[config.mk]
export PLATFORM = asap7
export DESIGN_NAME = axi_cmd_arbiter
export DESIGN_NICKNAME = d
export VERILOG_FILES = /design/src/rtl/axi_pkg.sv /design/src/rtl/axi_cmd_arbiter_rr_picker.sv /design/src/rtl/axi_cmd_arbiter.sv
export SDC_FILE = /design/constraint.sdc
export NUM_CORES = 1
export LEC_CHECK = 0
export ABC_AREA = 0
export ABC_CLOCK_PERIOD_IN_PS = 410
export BUFFER_PORTS_ARGS = -buffer_cell BUFx2_ASAP7_75t_R
export CORE_ASPECT_RATIO = 0.75
export CORE_UTILIZATION = 40
export CORNER = WC
export CTS_BUF_LIST = BUFx16f_ASAP7_75t_R
export CTS_CLUSTER_SIZE = 40
export DETAILED_ROUTE_END_ITERATION = 8
export PLACE_DENSITY = 0.79
export SYNTH_ARGS = -nofsm -noshare
export SYNTH_HDL_FRONTEND = slang
export SYNTH_SLANG_ARGS = --single-unit
[constraint.sdc]
# times in ps, capacitances in fF
create_clock -name clk -period 410 [get_ports clk]
set_input_delay 20.5 -clock clk [delete_from_list [all_inputs] [get_ports clk]]
set_output_delay 20.5 -clock clk [all_outputs]
set_load 5 [all_outputs]
[src/rtl/axi_pkg.sv]
// axi_pkg: AXI response codes, arbiter state encoding and pointer helper.
// Shared by axi_cmd_arbiter and rr_picker.
package axi_pkg;

  localparam logic [1:0] OKAY   = 2'b00;
  localparam logic [1:0] EXOKAY = 2'b01;
  localparam logic [1:0] SLVERR = 2'b10;
  localparam logic [1:0] DECERR = 2'b11;

  typedef enum logic [1:0] {
    ARB_IDLE  = 2'd0,
    ARB_ISSUE = 2'd1,
    ARB_BUSY  = 2'd2
  } arb_state_e;

  // next round-robin start point, wrapping at n
  function automatic int unsigned rr_next(
    input int unsigned idx,
    input int unsigned n
  );
    return (idx + 1 == n) ? 0 : idx + 1;
  endfunction

endpackage

[src/rtl/axi_cmd_arbiter_rr_picker.sv]
// rr_picker: combinational round-robin winner search.
// First set req bit at or after ptr, wrapping past NUM_REQ-1.
module rr_picker
  import axi_pkg::*;
#(
  parameter int NUM_REQ = 4,
  parameter int IW      = $clog2(NUM_REQ)
) (
  input  logic [NUM_REQ-1:0] req,
  input  logic [IW-1:0]      ptr,
  output logic [IW-1:0]      idx,
  output logic               any
);

  always_comb begin
    int c;
    idx = '0;
    any = 1'b0;
    for (int i = 0; i < NUM_REQ; i++) begin
      c = int'(ptr) + i;
      if (c >= NUM_REQ) c = c - NUM_REQ;
      if (!any && req[IW'(c)]) begin
        idx = IW'(c);
        any = 1'b1;
      end
    end
  end

endmodule

[src/rtl/axi_cmd_arbiter.sv]
// axi_cmd_arbiter: round-robin N:1 command arbiter in front of axi_master.
// Optional per-requester grant counters: define AXI_CMD_ARB_STATS_EN.
module axi_cmd_arbiter
  import axi_pkg::*;
#(
  parameter int NUM_REQ        = 4,
  parameter int AXI_ADDR_WIDTH = 32,
  parameter int AXI_DATA_WIDTH = 32
) (
  input  logic                                clk,
  input  logic                                rst_n,
  input  logic [NUM_REQ-1:0]                  req_valid,
  output logic [NUM_REQ-1:0]                  req_ready,
  input  logic [NUM_REQ-1:0]                  req_write,
  input  logic [NUM_REQ*AXI_ADDR_WIDTH-1:0]   req_addr,
  input  logic [NUM_REQ*AXI_DATA_WIDTH-1:0]   req_wdata,
  input  logic [NUM_REQ*(AXI_DATA_WIDTH/8)-1:0] req_wstrb,
  input  logic [NUM_REQ*8-1:0]                req_len,
  output logic [AXI_DATA_WIDTH-1:0]           rsp_rdata,
  output logic [1:0]                          rsp_resp,
  output logic [NUM_REQ-1:0]                  rsp_rvalid,
  input  logic [NUM_REQ-1:0]                  rsp_rready,
  output logic                                cmd_valid,
  input  logic                                cmd_ready,
  output logic                                cmd_write,
  output logic [AXI_ADDR_WIDTH-1:0]           cmd_addr,
  output logic [AXI_DATA_WIDTH-1:0]           cmd_wdata,
  output logic [AXI_DATA_WIDTH/8-1:0]         cmd_wstrb,
  output logic [7:0]                          cmd_len,
  input  logic [AXI_DATA_WIDTH-1:0]           cmd_rdata,
  input  logic [1:0]                          cmd_resp,
  input  logic                                cmd_rvalid,
  output logic                                cmd_rready,
  input  logic                                cmd_done,
  output logic [$clog2(NUM_REQ)-1:0]          grant_idx
`ifdef AXI_CMD_ARB_STATS_EN
  ,
  output logic [NUM_REQ*16-1:0]               grant_cnt
`endif
);

  localparam int IW = $clog2(NUM_REQ);
  localparam int AW = AXI_ADDR_WIDTH;
  localparam int DW = AXI_DATA_WIDTH;
  localparam int SW = AXI_DATA_WIDTH / 8;

  arb_state_e    state_q, state_d;
  logic [IW-1:0] rr_ptr_q, rr_ptr_d;
  logic [IW-1:0] grant_q, grant_d;
  logic          cmd_write_q, cmd_write_d;
  logic [AW-1:0] cmd_addr_q, cmd_addr_d;
  logic [7:0]    cmd_len_q, cmd_len_d;

  logic [IW-1:0] win_idx;
  logic          win_any;
  logic          win_write;
  logic [AW-1:0] win_addr;
  logic [7:0]    win_len;
  logic [DW-1:0] sel_wdata;
  logic [SW-1:0] sel_wstrb;
  logic          sel_rready;

  logic st_idle, st_issue, st_busy, hs;

  assign st_idle  = (state_q == ARB_IDLE);
  assign st_issue = (state_q == ARB_ISSUE);
  assign st_busy  = (state_q == ARB_BUSY);
  assign hs       = st_issue && cmd_ready;

  rr_picker #(
    .NUM_REQ(NUM_REQ),
    .IW     (IW)
  ) u_pick (
    .req(req_valid),
    .ptr(rr_ptr_q),
    .idx(win_idx),
    .any(win_any)
  );

  // fields of the arbitration winner, latched on entry to ISSUE
  always_comb begin
    win_write = 1'b0;
    win_addr  = '0;
    win_len   = '0;
    for (int i = 0; i < NUM_REQ; i++) begin
      if (IW'(i) == win_idx) begin
        win_write = req_write[i];
        win_addr  = req_addr[i*AW +: AW];
        win_len   = req_len[i*8 +: 8];
      end
    end
  end

  always_comb begin
    sel_wdata  = '0;
    sel_wstrb  = '0;
    sel_rready = 1'b0;
    for (int i = 0; i < NUM_REQ; i++) begin
      if (IW'(i) == grant_q) begin
        sel_wdata  = req_wdata[i*DW +: DW];
        sel_wstrb  = req_wstrb[i*SW +: SW];
        sel_rready = rsp_rready[i];
      end
    end
  end

  always_comb begin
    state_d     = state_q;
    rr_ptr_d    = rr_ptr_q;
    grant_d     = grant_q;
    cmd_write_d = cmd_write_q;
    cmd_addr_d  = cmd_addr_q;
    cmd_len_d   = cmd_len_q;
    unique case (1'b1)
      st_idle: begin
        if (win_any) begin
          state_d     = ARB_ISSUE;
          grant_d     = win_idx;
          cmd_write_d = win_write;
          cmd_addr_d  = win_addr;
          cmd_len_d   = win_len;
        end
      end
      st_issue: begin
        if (cmd_ready) begin
          state_d  = ARB_BUSY;
          rr_ptr_d = IW'(rr_next(32'(grant_q), NUM_REQ));
        end
      end
      st_busy: begin
        if (cmd_done) state_d = ARB_IDLE;
      end
      default: state_d = ARB_IDLE;
    endcase
  end

  always_ff @(posedge clk or negedge rst_n) begin
    if (!rst_n) begin
      state_q     <= ARB_IDLE;
      rr_ptr_q    <= '0;
      grant_q     <= '0;
      cmd_write_q <= 1'b0;
      cmd_addr_q  <= '0;
      cmd_len_q   <= '0;
    end else begin
      state_q     <= state_d;
      rr_ptr_q    <= rr_ptr_d;
      grant_q     <= grant_d;
      cmd_write_q <= cmd_write_d;
      cmd_addr_q  <= cmd_addr_d;
      cmd_len_q   <= cmd_len_d;
    end
  end

  always_comb begin
    req_ready  = '0;
    rsp_rvalid = '0;
    for (int i = 0; i < NUM_REQ; i++) begin
      if (IW'(i) == grant_q) begin
        req_ready[i]  = hs;
        rsp_rvalid[i] = st_busy && cmd_rvalid;
      end
    end
  end

  assign cmd_valid  = st_issue;
  assign cmd_write  = cmd_write_q;
  assign cmd_addr   = cmd_addr_q;
  assign cmd_len    = cmd_len_q;
  assign cmd_wdata  = sel_wdata;
  assign cmd_wstrb  = sel_wstrb;
  assign cmd_rready = st_busy && sel_rready;
  assign rsp_rdata  = cmd_rdata;
  assign rsp_resp   = cmd_resp;
  assign grant_idx  = grant_q;

`ifdef AXI_CMD_ARB_STATS_EN
  logic [15:0] cnt_q [NUM_REQ];
  logic [15:0] cnt_d [NUM_REQ];

  always_comb begin
    cnt_d = cnt_q;
    if (hs && cnt_q[grant_q] != 16'hFFFF) begin
      cnt_d[grant_q] = cnt_q[grant_q] + 16'd1;
    end
  end

  always_ff @(posedge clk or negedge rst_n) begin
    if (!rst_n) begin
      for (int i = 0; i < NUM_REQ; i++) cnt_q[i] <= '0;
    end else begin
      cnt_q <= cnt_d;
    end
  end

  always_comb begin
    grant_cnt = '0;
    for (int i = 0; i < NUM_REQ; i++) begin
      grant_cnt[i*16 +: 16] = cnt_q[i];
    end
  end
`endif

endmodule

==> metrics.md, run 1 <==
| Metric | Value |
|---|---|
| Outcome | `finished with violations` |
| Failing checks | `negative setup slack` |
| R2R setup slack | `-17 ps` |
| Power per cell area | `13200 nW/um^2` |
| Final max-slew violation count | `0` |
| Vias per cell | `7.49` |
| CP Class | `flip-flop to flip-flop` |
| Drc violations | `0` |
| Syn Std Cell Area | `85.8 um^2` |
| Area delta synth->final | `40.6%` |
| Seq/Total Area, Yosys | `0.208` |
| CP max stage cell | `DFFASRHQNx1` |
| CTS Buf Count | `5` |
| Worst-skew pair later-pin latency | `57 ps` |
| Die H | `14.7 um` |
| WP data arrival | `475 ps` |
| Finished Layout Cells | `1195` |
| Detail-routed net length per standard cell | `2.62 um` |
| Area contributors post-synth | `DFFASRHQNx1 (21%), OA31x2 (10%), OA21x2 (9.9%), AND2x2 (8.5%), AO21x1 (7.9%)` |
| Ys flop type | `DFFASRHQNx1` |
| Max clock buf depth | `2` |
| Synth cell types | `33` |
| Root buffer cell | `BUFx16f` |
| CTS tree | `done` |
| Share of layout cells above drive strength 1 | `0.698` |
| Cells on worst reg2reg path | `7` |
| WL final | `3.14 mm` |
| Antenna viol nets, final | `0` |
| Final Util | `0.577` |
| Async set-or-reset flop fraction in the synthesized netlist | `1.00` |
| Detailed placer's ending HPWL | `2.47 mm` |
| Vias in the first global route | `8129` |
| Cell total after placement | `1178` |
| CP Cell Sequence | `BUFx6f, AND3x1, OR3x2, BUFx10, OA31x2, OA21x2, OA22x2` |
| Critical R2R Capture | `cmd_addr[15]` |
| Largest stage delay, worst path | `96 ps` |
| Max-Cap Viols | `0` |
| Pleak | `1360 nW` |
| Worst-Margin Slew | `188 ps` |
| PortBufs | `409` |
| CTS H-tree lvls | `2` |
| Synth area leader | `DFFASRHQNx1` |
| Core Footprint | `209 um^2` |
| Syn Area/Cell | `0.123 um^2` |
| Maximum fanout along the worst path | `14` |
| Final setup fails | `78` |
| Buf/Inv on CP | `2` |
| Clk slew on worst S/H paths | `16 ps` |
| Via count | `8953` |
| Hold depth | `3` |
| Synth top area share | `0.208` |
| Slew HR | `0.413` |
| CP Launch Type | `flip-flop` |
| HP Start | `cmd_ready` |
| Die area | `278 um^2` |
| Clock Sinks | `47` |
| Grt ovf | `0` |
| GP Congestion | `0.606` |
| FF-to-FF Start | `rr_ptr_q[1]` |
| Gr usage total | `0.130` |
| DRT iter0 DRCs | `160` |
| Io pins | `478` |
| Fmax | `2340 MHz` |
| Final min period | `427 ps` |
| Critical path depth | `7` |
| CP Capture Type | `flip-flop` |
| First-pass GRT wire length | `4.52 mm` |
| Nets | `1457` |
| Die Wd | `18.9 um` |
| Cell count after synthesis | `699` |
| Endpoints failing hold | `0` |
| Crit-path leading delay family | `compound AO/OA/AOI/OAI gates` |
| RSZ-0062 raised after global routing | `true` |
| Pre-CTS setup slack | `-21.8 ps` |
| Hold Path Class | `primary input to flip-flop` |
| 1st-pass router iterations | `5` |
| Largest net degree at the start of global routing | `41` |
| Period Utilization, post-route | `1.04` |
| PnR worst setup slack | `-16.7 ps` |
| Clk_skew | `2.43 ps` |
| Required time worst endpoint | `459 ps` |
| Rows | `46` |
| #FFs+latches synth | `47` |
| Initial Utilization | `0.410` |
| Yosys warns | `1` |
| Worst vdd ir | `5.05 mV` |
| ANT cells | `0` |
| Hold EP | `state_q[0]` |
-- logic make-up (layout without fill, tap and decap cells) --
kind of cell    after synthesis  in the layout  share of synthesized area
simple gates                190            190                      0.204
buf+inv                     166            524                      0.149
compound gates              295            295                      0.439
other cells                   1             47                   0.000510
flops                        47             47                      0.208
-- worst max-delay path by stage --
stage                       from             to  slack [ps]
floorplan            rr_ptr_q[1]    cmd_addr[0]         -18
global placement     rr_ptr_q[1]   cmd_addr[27]         -18
detailed placement   rr_ptr_q[1]   cmd_addr[15]         -22
CTS                 grant_idx[1]  cmd_wdata[27]         -16
global route        grant_idx[1]     cmd_rready         -27
finish               rr_ptr_q[1]   cmd_addr[15]         -17
-- Yosys cell counts (11+ instances only) --
| cell | count |
|---|---|
| AND2x2 | 83 |
| AND4x1 | 42 |
| AO21x1 | 78 |
| AO221x1 | 37 |
| BUFx2 | 73 |
| BUFx3 | 11 |
| DFFASRHQNx1 | 47 |
| INVx1 | 55 |
| OA21x2 | 83 |
| OA22x2 | 41 |
| OA31x2 | 41 |
| OR2x2 | 36 |
-- cell usage in the layout (no fill, tap or decap), drive strengths merged, types with 36 or more instances in the layout --
cell         n
AO21        78
OR2         36
AND2        84
TIEHI       47
AND4        42
OA22        41
INV         57
OA21        83
DFFASRHQN   47
OA31        41
BUF        466
AO221       42
-- worst register-to-register path, stage by stage, from the launching register on --
cell,delay (ps)
DFFASRHQNx1,96
BUFx6f,43
AND3x1,35
OR3x2,70
BUFx10,52
OA31x2,48
OA21x2,36
OA22x2,39
-- flip-flops by register name, indices dropped and copies added (netlist names) --
register / cells
cmd_addr: 32
grant_idx: 2
rr_ptr_q: 2
cmd_write: 1
state_q: 2
cmd_len: 8
-- area by class of cell --
class | instances | area [um^2]
Fill cell | 1133 | 88.6
Multi-Input combinational cell | 485 | 55.4
Timing Repair Buffer | 461 | 38.2
Sequential cell | 47 | 17.8
Tap cell | 92 | 2.68
Inverter | 55 | 2.48
Tie cell | 47 | 2.06
Clock buffer | 5 | 1.60
Clock inverter | 3 | 0.437
-- repair_timing --
item                                    in CTS  in global routing
gates cloned                                 2                  1
endpoints found under the hold margin       15                  0
resized for setup                           69                 39
hold buffers                                 2                  0
setup buffers                                3                  1
pin swaps                                    4                  1
endpoints found under the setup margin      77                 81
-- per-layer routing --
| layer | track usage | vias to the layer above | wire length, um |
|---|---|---|---|
| M1 | - | 3261 | - |
| M2 | 0.259 | 4420 | 943 |
| M3 | 0.238 | 985 | 1300 |
| M4 | 0.0816 | 261 | 610 |
| M5 | 0.0590 | 26 | 259 |
| M6 | 0.00816 | 0 | 19 |
| M7 | 0 | - | 0 |
-- per-stage QoR --
stage | cell area, um^2 | TNS, ps | hold slack, ps | power (mW)
floorplan | 87.9 | -722 | -7.75 | 1.17
global placement | 115 | -684 | 41.1 | 1.38
detailed placement | 115 | -783 | 41.1 | 1.39
CTS | 120 | -624 | 6.55 | 1.57
global route | 121 | -1586 | 6.37 | 1.65
finish | 121 | -730 | 6.92 | 1.60
-- report_power, final --
part	internal, mW	switching [mW]	total, mW
combinational	0.631	0.633	1.27
clock	0.0683	0.0464	0.115
sequential	0.199	0.0190	0.218
total	0.898	0.699	1.60
No activity file was read; power rests on OpenSTA's default activity.
==> inputs of run 2 (changes only) <==
--- a/config.mk
+++ b/config.mk
@@ -9,9 +9,9 @@
 export ABC_CLOCK_PERIOD_IN_PS = 410
 export BUFFER_PORTS_ARGS = -buffer_cell BUFx2_ASAP7_75t_R
 export CORE_ASPECT_RATIO = 0.75
+export CORE_MARGIN = 0.75
 export CORE_UTILIZATION = 40
 export CORNER = WC
-export CTS_BUF_LIST = BUFx16f_ASAP7_75t_R
 export CTS_CLUSTER_SIZE = 40
 export DETAILED_ROUTE_END_ITERATION = 8
 export PLACE_DENSITY = 0.79
==> metrics.md, run 2 (synthesis gave the netlist of run 1 again) <==
| Metric | Value |
|---|---|
| Die Wd | `18.4 um (-2.6%)` |
| Die area | `261 um^2 (-6.0%)` |
| Detailed placer's ending HPWL | `2.27 mm (-8.0%)` |
| CTS tree | `done` |
| ANT cells | `0 (unchanged)` |
| RSZ-0062 raised after global routing | `true` |
| Final setup fails | `81 (+3.8%)` |
| Clock Sinks | `47 (unchanged)` |
| Final min period | `454 ps (+27.3 ps)` |
| Power per cell area | `12900 nW/um^2 (-2.3%)` |
| CTS H-tree lvls | `2 (unchanged)` |
| Worst-skew pair later-pin latency | `85 ps (+28 ps)` |
| Worst vdd ir | `3.05 mV (-40%)` |
| Max clock buf depth | `2 (unchanged)` |
| Fillers | `1111 (-1.9%)` |
| Outcome | `finished with violations` |
| Via count | `9042 (+0.99%)` |
| CP Capture Type | `primary output` |
| Critical R2R Capture | `cmd_addr[11]` |
| Core Footprint | `210 um^2 (+0.32%)` |
| Io pins | `478 (unchanged)` |
| CP Class | `flip-flop to primary output` |
| Max-Cap Viols | `0 (unchanged)` |
| Endpoints failing hold | `0 (unchanged)` |
| M3 usage | `0.255 (+0.0166)` |
| Initial Utilization | `0.409 (-0.00131)` |
| Grt M4 use | `0.0701 (-0.0115)` |
| Most used routing layer | `M2` |
| Hold Path Class | `primary input to flip-flop` |
| CP Launch Type | `flip-flop` |
| GP Congestion | `0.588 (-2.9%)` |
| Area delta synth->final | `46.1%` |
| Pleak | `1460 nW (+7.6%)` |
| Detail-routed net length per standard cell | `2.44 um (-7.0%)` |
| Slew HR | `0.640 (+0.227)` |
| FF-to-FF Start | `rr_ptr_q[1]` |
| First-pass GRT wire length | `4.38 mm (-3.1%)` |
| Gr usage total | `0.131 (+0.00115)` |
| PortBufs | `409 (unchanged)` |
| 1st-pass router iterations | `4 (-1)` |
| CTS Buf Count | `5 (unchanged)` |
| Rows | `46 (unchanged)` |
| GR Util M2 | `0.271 (+0.0116)` |
| Fmax | `2200 MHz (-6.0%)` |
| Failing checks | `negative setup slack` |
| HP Start | `req_addr[123]` |
| Antenna viol nets, final | `0 (unchanged)` |
| Final max-slew violation count | `0 (unchanged)` |
| Period Utilization, post-route | `1.11 (+0.0666)` |
| R2R setup slack | `-33 ps (-17 ps)` |
| DRT iter0 DRCs | `183 (+14%)` |
| Drc violations | `0 (unchanged)` |
| Cells on worst reg2reg path | `8 (+1)` |
| Worst-Margin Slew | `115 ps (-72.6 ps)` |
| Vias in the first global route | `8708 (+7.1%)` |
| PnR worst setup slack | `-44.0 ps (-27.3 ps)` |
| Vias per cell | `7.30 (-2.5%)` |
| WP data arrival | `434 ps (-42 ps)` |
| Hold EP | `cmd_addr[27]` |
| Commonest non-fill, non-tap cell in the layout | `BUFx2` |
| Nets | `1500 (+3.0%)` |
| Share of layout cells above drive strength 1 | `0.715 (+0.0166)` |
| Hold depth | `3 (unchanged)` |
| Grt ovf | `0 (unchanged)` |
| Setup TNS Final | `-2520 ps (-1790 ps)` |
| Largest net degree at the start of global routing | `41 (unchanged)` |
| Clk_skew | `5.68 ps (+3.25 ps)` |
| WL final | `3.02 mm (-3.6%)` |
| Root buffer cell | `BUFx4` |
| Maximum fanout along the worst path | `27 (+13)` |
| Final Util | `0.598 (+0.0209)` |
| Clk slew on worst S/H paths | `42 ps (+25 ps)` |
| Most frequent cells in the layout | `BUFx2 (409), OA21x2 (83), AND2x2 (79), AO21x1 (78), BUFx6f (53)` |
| Max reg flops | `32 (unchanged)` |
| Required time worst endpoint | `390 ps (-69 ps)` |
| Die H | `14.2 um (-3.4%)` |
-- run 2: cell types whose count changed in the layout (fill, tap and decap cells not counted), sizes merged --
| cell | change |
|---|---|
| CKINVDC | -1 |
| BUF | +44 |
-- run 2: worst max-delay path by stage --
stage                            start             to
after floorplan            rr_ptr_q[1]    cmd_addr[0]
after global placement     rr_ptr_q[1]   cmd_addr[10]
after detailed placement   rr_ptr_q[1]   cmd_addr[16]
after CTS                 grant_idx[1]     cmd_rready
after global routing      grant_idx[1]     cmd_rready
final                     grant_idx[1]  cmd_wdata[15]
-- run 2: timing repair --
| item | in CTS | in global routing |
|---|---|---|
| cloned | 6 | 6 |
| endpoints found under the setup margin | 87 | 87 |
| pin swaps | 6 | 31 |
| hold endpoints to repair | 19 | 11 |
| setup buffers | 9 | 6 |
| hold buffers | 9 | 11 |
| gates resized for setup | 141 | 34 |
-- run 2: metal layers --
| layer | wire [um] | vias up |
|---|---|---|
| M7 | 0 | - |
| M6 | 23 | 0 |
| M5 | 185 | 36 |
| M4 | 553 | 243 |
| M3 | 1340 | 925 |
| M2 | 918 | 4491 |
| M1 | - | 3347 |
-- run 2: area by class of cell --
cell class | instances | area, um^2 | share of cell area
sequential | 47 | 17.8 | 0.142
clock buffer | 6 | 0.583 | 0.00465
timing repair buffer | 504 | 43.9 | 0.350
tie | 47 | 2.06 | 0.0164
inverter | 55 | 2.49 | 0.0199
multi-input combinational | 485 | 55.7 | 0.444
tap | 92 | 2.68 | 0.0214
clock inverter | 2 | 0.146 | 0.00116
-- run 2: worst max-delay path, cell delays in order (launching register included) --
cell and delay (ps):
DFFASRHQNx1 98, BUFx6f 42, BUFx12f 36, AND2x2 36, AO21x1 33, OR2x2 34
OA21x2 26, BUFx3 36
-- run 2: where the power goes --
| group | internal [mW] | leakage, nW | switching [mW] |
|---|---|---|---|
| clock | 0.0208 | 11.3 | 0.0360 |
| sequential | 0.197 | 121 | 0.0182 |
| combinational | 0.697 | 1330 | 0.652 |
-- run 2: metrics by stage --
| stage | total power, mW | hold slack, ps | area [um^2] | instances | setup WS, ps |
|---|---|---|---|---|---|
| 5_1_grt | 1.67 | 0.469 | 125 | 1238 | -57.8 |
| 3_3_place_gp | 1.39 | 41.1 | 116 | 1186 | -15.0 |
| 4_1_cts | 1.59 | 0.339 | 123 | 1218 | -46.2 |
| 2_1_floorplan | 1.17 | -7.75 | 87.9 | 745 | -18.1 |
| 3_5_place_dp | 1.40 | 41.1 | 116 | 1186 | -22.0 |
| 6_report | 1.62 | 2.27 | 125 | 1238 | -44.0 |
==> inputs of run 3 (changes only) <==
--- a/config.mk
+++ b/config.mk
@@ -15,6 +15,7 @@
 export CTS_CLUSTER_SIZE = 40
 export DETAILED_ROUTE_END_ITERATION = 8
 export PLACE_DENSITY = 0.79
+export SKIP_CTS_REPAIR_TIMING = 1
 export SYNTH_ARGS = -nofsm -noshare
 export SYNTH_HDL_FRONTEND = slang
 export SYNTH_SLANG_ARGS = --single-unit
==> metrics.md, run 3 (synthesis gave the netlist of run 1 again) <==
| Metric | Value |
|---|---|
| CTS H-tree lvls | `2 (unchanged)` |
| 1st-pass router iterations | `4 (unchanged)` |
| Die Wd | `18.4 um (unchanged)` |
| Finished Layout Cells | `1234 (-0.32%)` |
| Fillers | `1114 (+0.27%)` |
| Power per cell area | `12900 nW/um^2 (about the same)` |
| Maximum fanout along the worst path | `13 (-52%)` |
| CTS tree | `done` |
| Clk slew on worst S/H paths | `42 ps (about the same)` |
| Most frequent cells in the layout | `BUFx2 (411), OA21x2 (83), AND2x2 (81), AO21x1 (78), BUFx6f (53)` |
| Io pins | `478 (unchanged)` |
| Die H | `14.2 um (unchanged)` |
| Share of layout cells above drive strength 1 | `0.714 (-0.000999)` |
| Cell total after placement | `1186 (unchanged)` |
| Worst-Margin Slew | `113 ps (-2.48 ps)` |
| Vias in the first global route | `8558 (-1.7%)` |
| Antenna viol nets, final | `0 (unchanged)` |
| Vias per cell | `7.32 (+0.17%)` |
| Pre-CTS setup slack | `-22.0 ps (unchanged)` |
| GP Congestion | `0.588 (unchanged)` |
| Initial Utilization | `0.409 (unchanged)` |
| Nets | `1496 (-0.27%)` |
| Required time worst endpoint | `390 ps (about the same)` |
| Clock Sinks | `47 (unchanged)` |
| Detail-routed net length per standard cell | `2.42 um (-0.70%)` |
| Max reg flops | `32 (unchanged)` |
| DRT iter0 DRCs | `230 (+26%)` |
| WP data arrival | `436 ps (+2 ps)` |
| Die area | `261 um^2 (unchanged)` |
| Rows | `46 (unchanged)` |
| Switching Fraction | `0.437 (+0.00170)` |
| R2R setup slack | `-31 ps (+3 ps)` |
| CTS Buf Count | `5 (unchanged)` |
| Final max-slew violation count | `0 (unchanged)` |
| Area delta synth->final | `45.1%` |
| Cells on worst reg2reg path | `8 (unchanged)` |
| FF-to-FF Start | `rr_ptr_q[1]` |
| Failing checks | `negative setup slack` |
| Via count | `9028 (-0.15%)` |
| Max-Cap Viols | `0 (unchanged)` |
| Largest net degree at the start of global routing | `41 (unchanged)` |
| ANT cells | `0 (unchanged)` |
| WL final | `2.99 mm (-1.0%)` |
| Hold EP | `cmd_addr[27]` |
| Core Footprint | `210 um^2 (unchanged)` |
| HP Start | `req_addr[123]` |
| Hold Path Class | `primary input to flip-flop` |
| First-pass GRT wire length | `4.26 mm (-2.7%)` |
| Fmax | `2190 MHz (-0.46%)` |
| CP Launch Type | `flip-flop` |
| Critical R2R Capture | `cmd_addr[14]` |
| Seq pwr share | `0.134 (about the same)` |
| Detailed placer's ending HPWL | `2.27 mm (unchanged)` |
| PortBufs | `409 (unchanged)` |
| Endpoints failing hold | `0 (unchanged)` |
| CP Class | `flip-flop to primary output` |
| Final min period | `456 ps (+2.08 ps)` |
| Pleak | `1450 nW (-1.1%)` |
| Final Util | `0.593 (-0.00417)` |
| Root buffer cell | `BUFx4` |
| Max clock buf depth | `2 (unchanged)` |
| Slew HR | `0.648 (+0.00774)` |
| Commonest non-fill, non-tap cell in the layout | `BUFx2` |
| Switching pwr | `704 uW (-0.28%)` |
| Grt ovf | `0 (unchanged)` |
| Final setup fails | `79 (-2.5%)` |
| Worst-skew pair later-pin latency | `84 ps (about the same)` |
| Period Utilization, post-route | `1.11 (+0.00506)` |
| Worst vdd ir | `3.23 mV (+6.1%)` |
| Fin Hold WS | `2.50 ps (+0.230 ps)` |
| Pint | `906 uW (-0.96%)` |
| CP Capture Type | `primary output` |
| Logic pwr share | `0.830 (-0.002)` |
| Clk_skew | `5.49 ps (-0.190 ps)` |
| Hold depth | `3 (unchanged)` |
| RSZ-0062 raised after global routing | `true` |
| Outcome | `finished with violations` |
| Part of the power in the clock network | `0.036 (about the same)` |
| Gr usage total | `0.127 (-0.00402)` |
| Drc violations | `0 (unchanged)` |
| Setup TNS Final | `-2215 ps (+305 ps)` |
| PnR worst setup slack | `-46.1 ps (-2.08 ps)` |
run 3: changes by cell type in the layout (fill, tap and decap cells not counted), sizes merged:
cell  delta
BUF      -4
run 3: worst max-delay path, cell delays in order, from the launching register on:
cell and delay [ps]:
DFFASRHQNx1 93, BUFx6f 41, BUFx12f 35, NAND2x1 14
OA211x2 52, OR4x1 60, INVx1 16, BUFx3 36
run 3: how the worst max path moves through the flow:
stage | slack, ps | cells past startpoint | end | startpoint
after floorplan | -18 | 8 | cmd_addr[0] | rr_ptr_q[1]
after global routing | -61 | 7 | cmd_rready | grant_idx[1]
after CTS | -88 | 6 | cmd_wdata[3] | grant_idx[1]
after global placement | -15 | 7 | cmd_addr[10] | rr_ptr_q[1]
final | -46 | 7 | cmd_rready | grant_idx[1]
after detailed placement | -22 | 8 | cmd_addr[16] | rr_ptr_q[1]
run 3: power by group through the flow:
stage / logic, mW / registers, mW / clock network (mW)
6_report: 1.34 / 0.216 / 0.0572
2_1_floorplan: 0.948 / 0.219 / 0
3_5_place_dp: 1.18 / 0.224 / 0
5_1_grt: 1.38 / 0.218 / 0.0604
4_1_cts: 1.18 / 0.220 / 0.0579
3_3_place_gp: 1.17 / 0.222 / 0
run 3: through the flow:
stage / area [um^2] / power (mW)
floorplan: 87.9 / 1.17
global placement: 116 / 1.39
detailed placement: 116 / 1.40
CTS: 116 / 1.46
global route: 125 / 1.66
finish: 125 / 1.61
run 3: cell type report:
type | instances | area (um^2) | area share
Sequential cell | 47 | 17.8 | 0.143
Clock buffer | 6 | 0.583 | 0.00468
Tap cell | 92 | 2.68 | 0.0215
Tie cell | 47 | 2.06 | 0.0165
Multi-Input combinational cell | 485 | 55.5 | 0.446
Clock inverter | 2 | 0.146 | 0.00117
Inverter | 55 | 2.57 | 0.0206
Timing Repair Buffer | 500 | 43.2 | 0.347
run 3: routing by layer:
layer,wire length [um],GRT usage,up-vias
M7,0,0,-
M6,23,0.0105,0
M5,189,0.0437,38
M4,549,0.0711,240
M3,1330,0.241,891
M2,896,0.264,4520
M1,-,-,3339
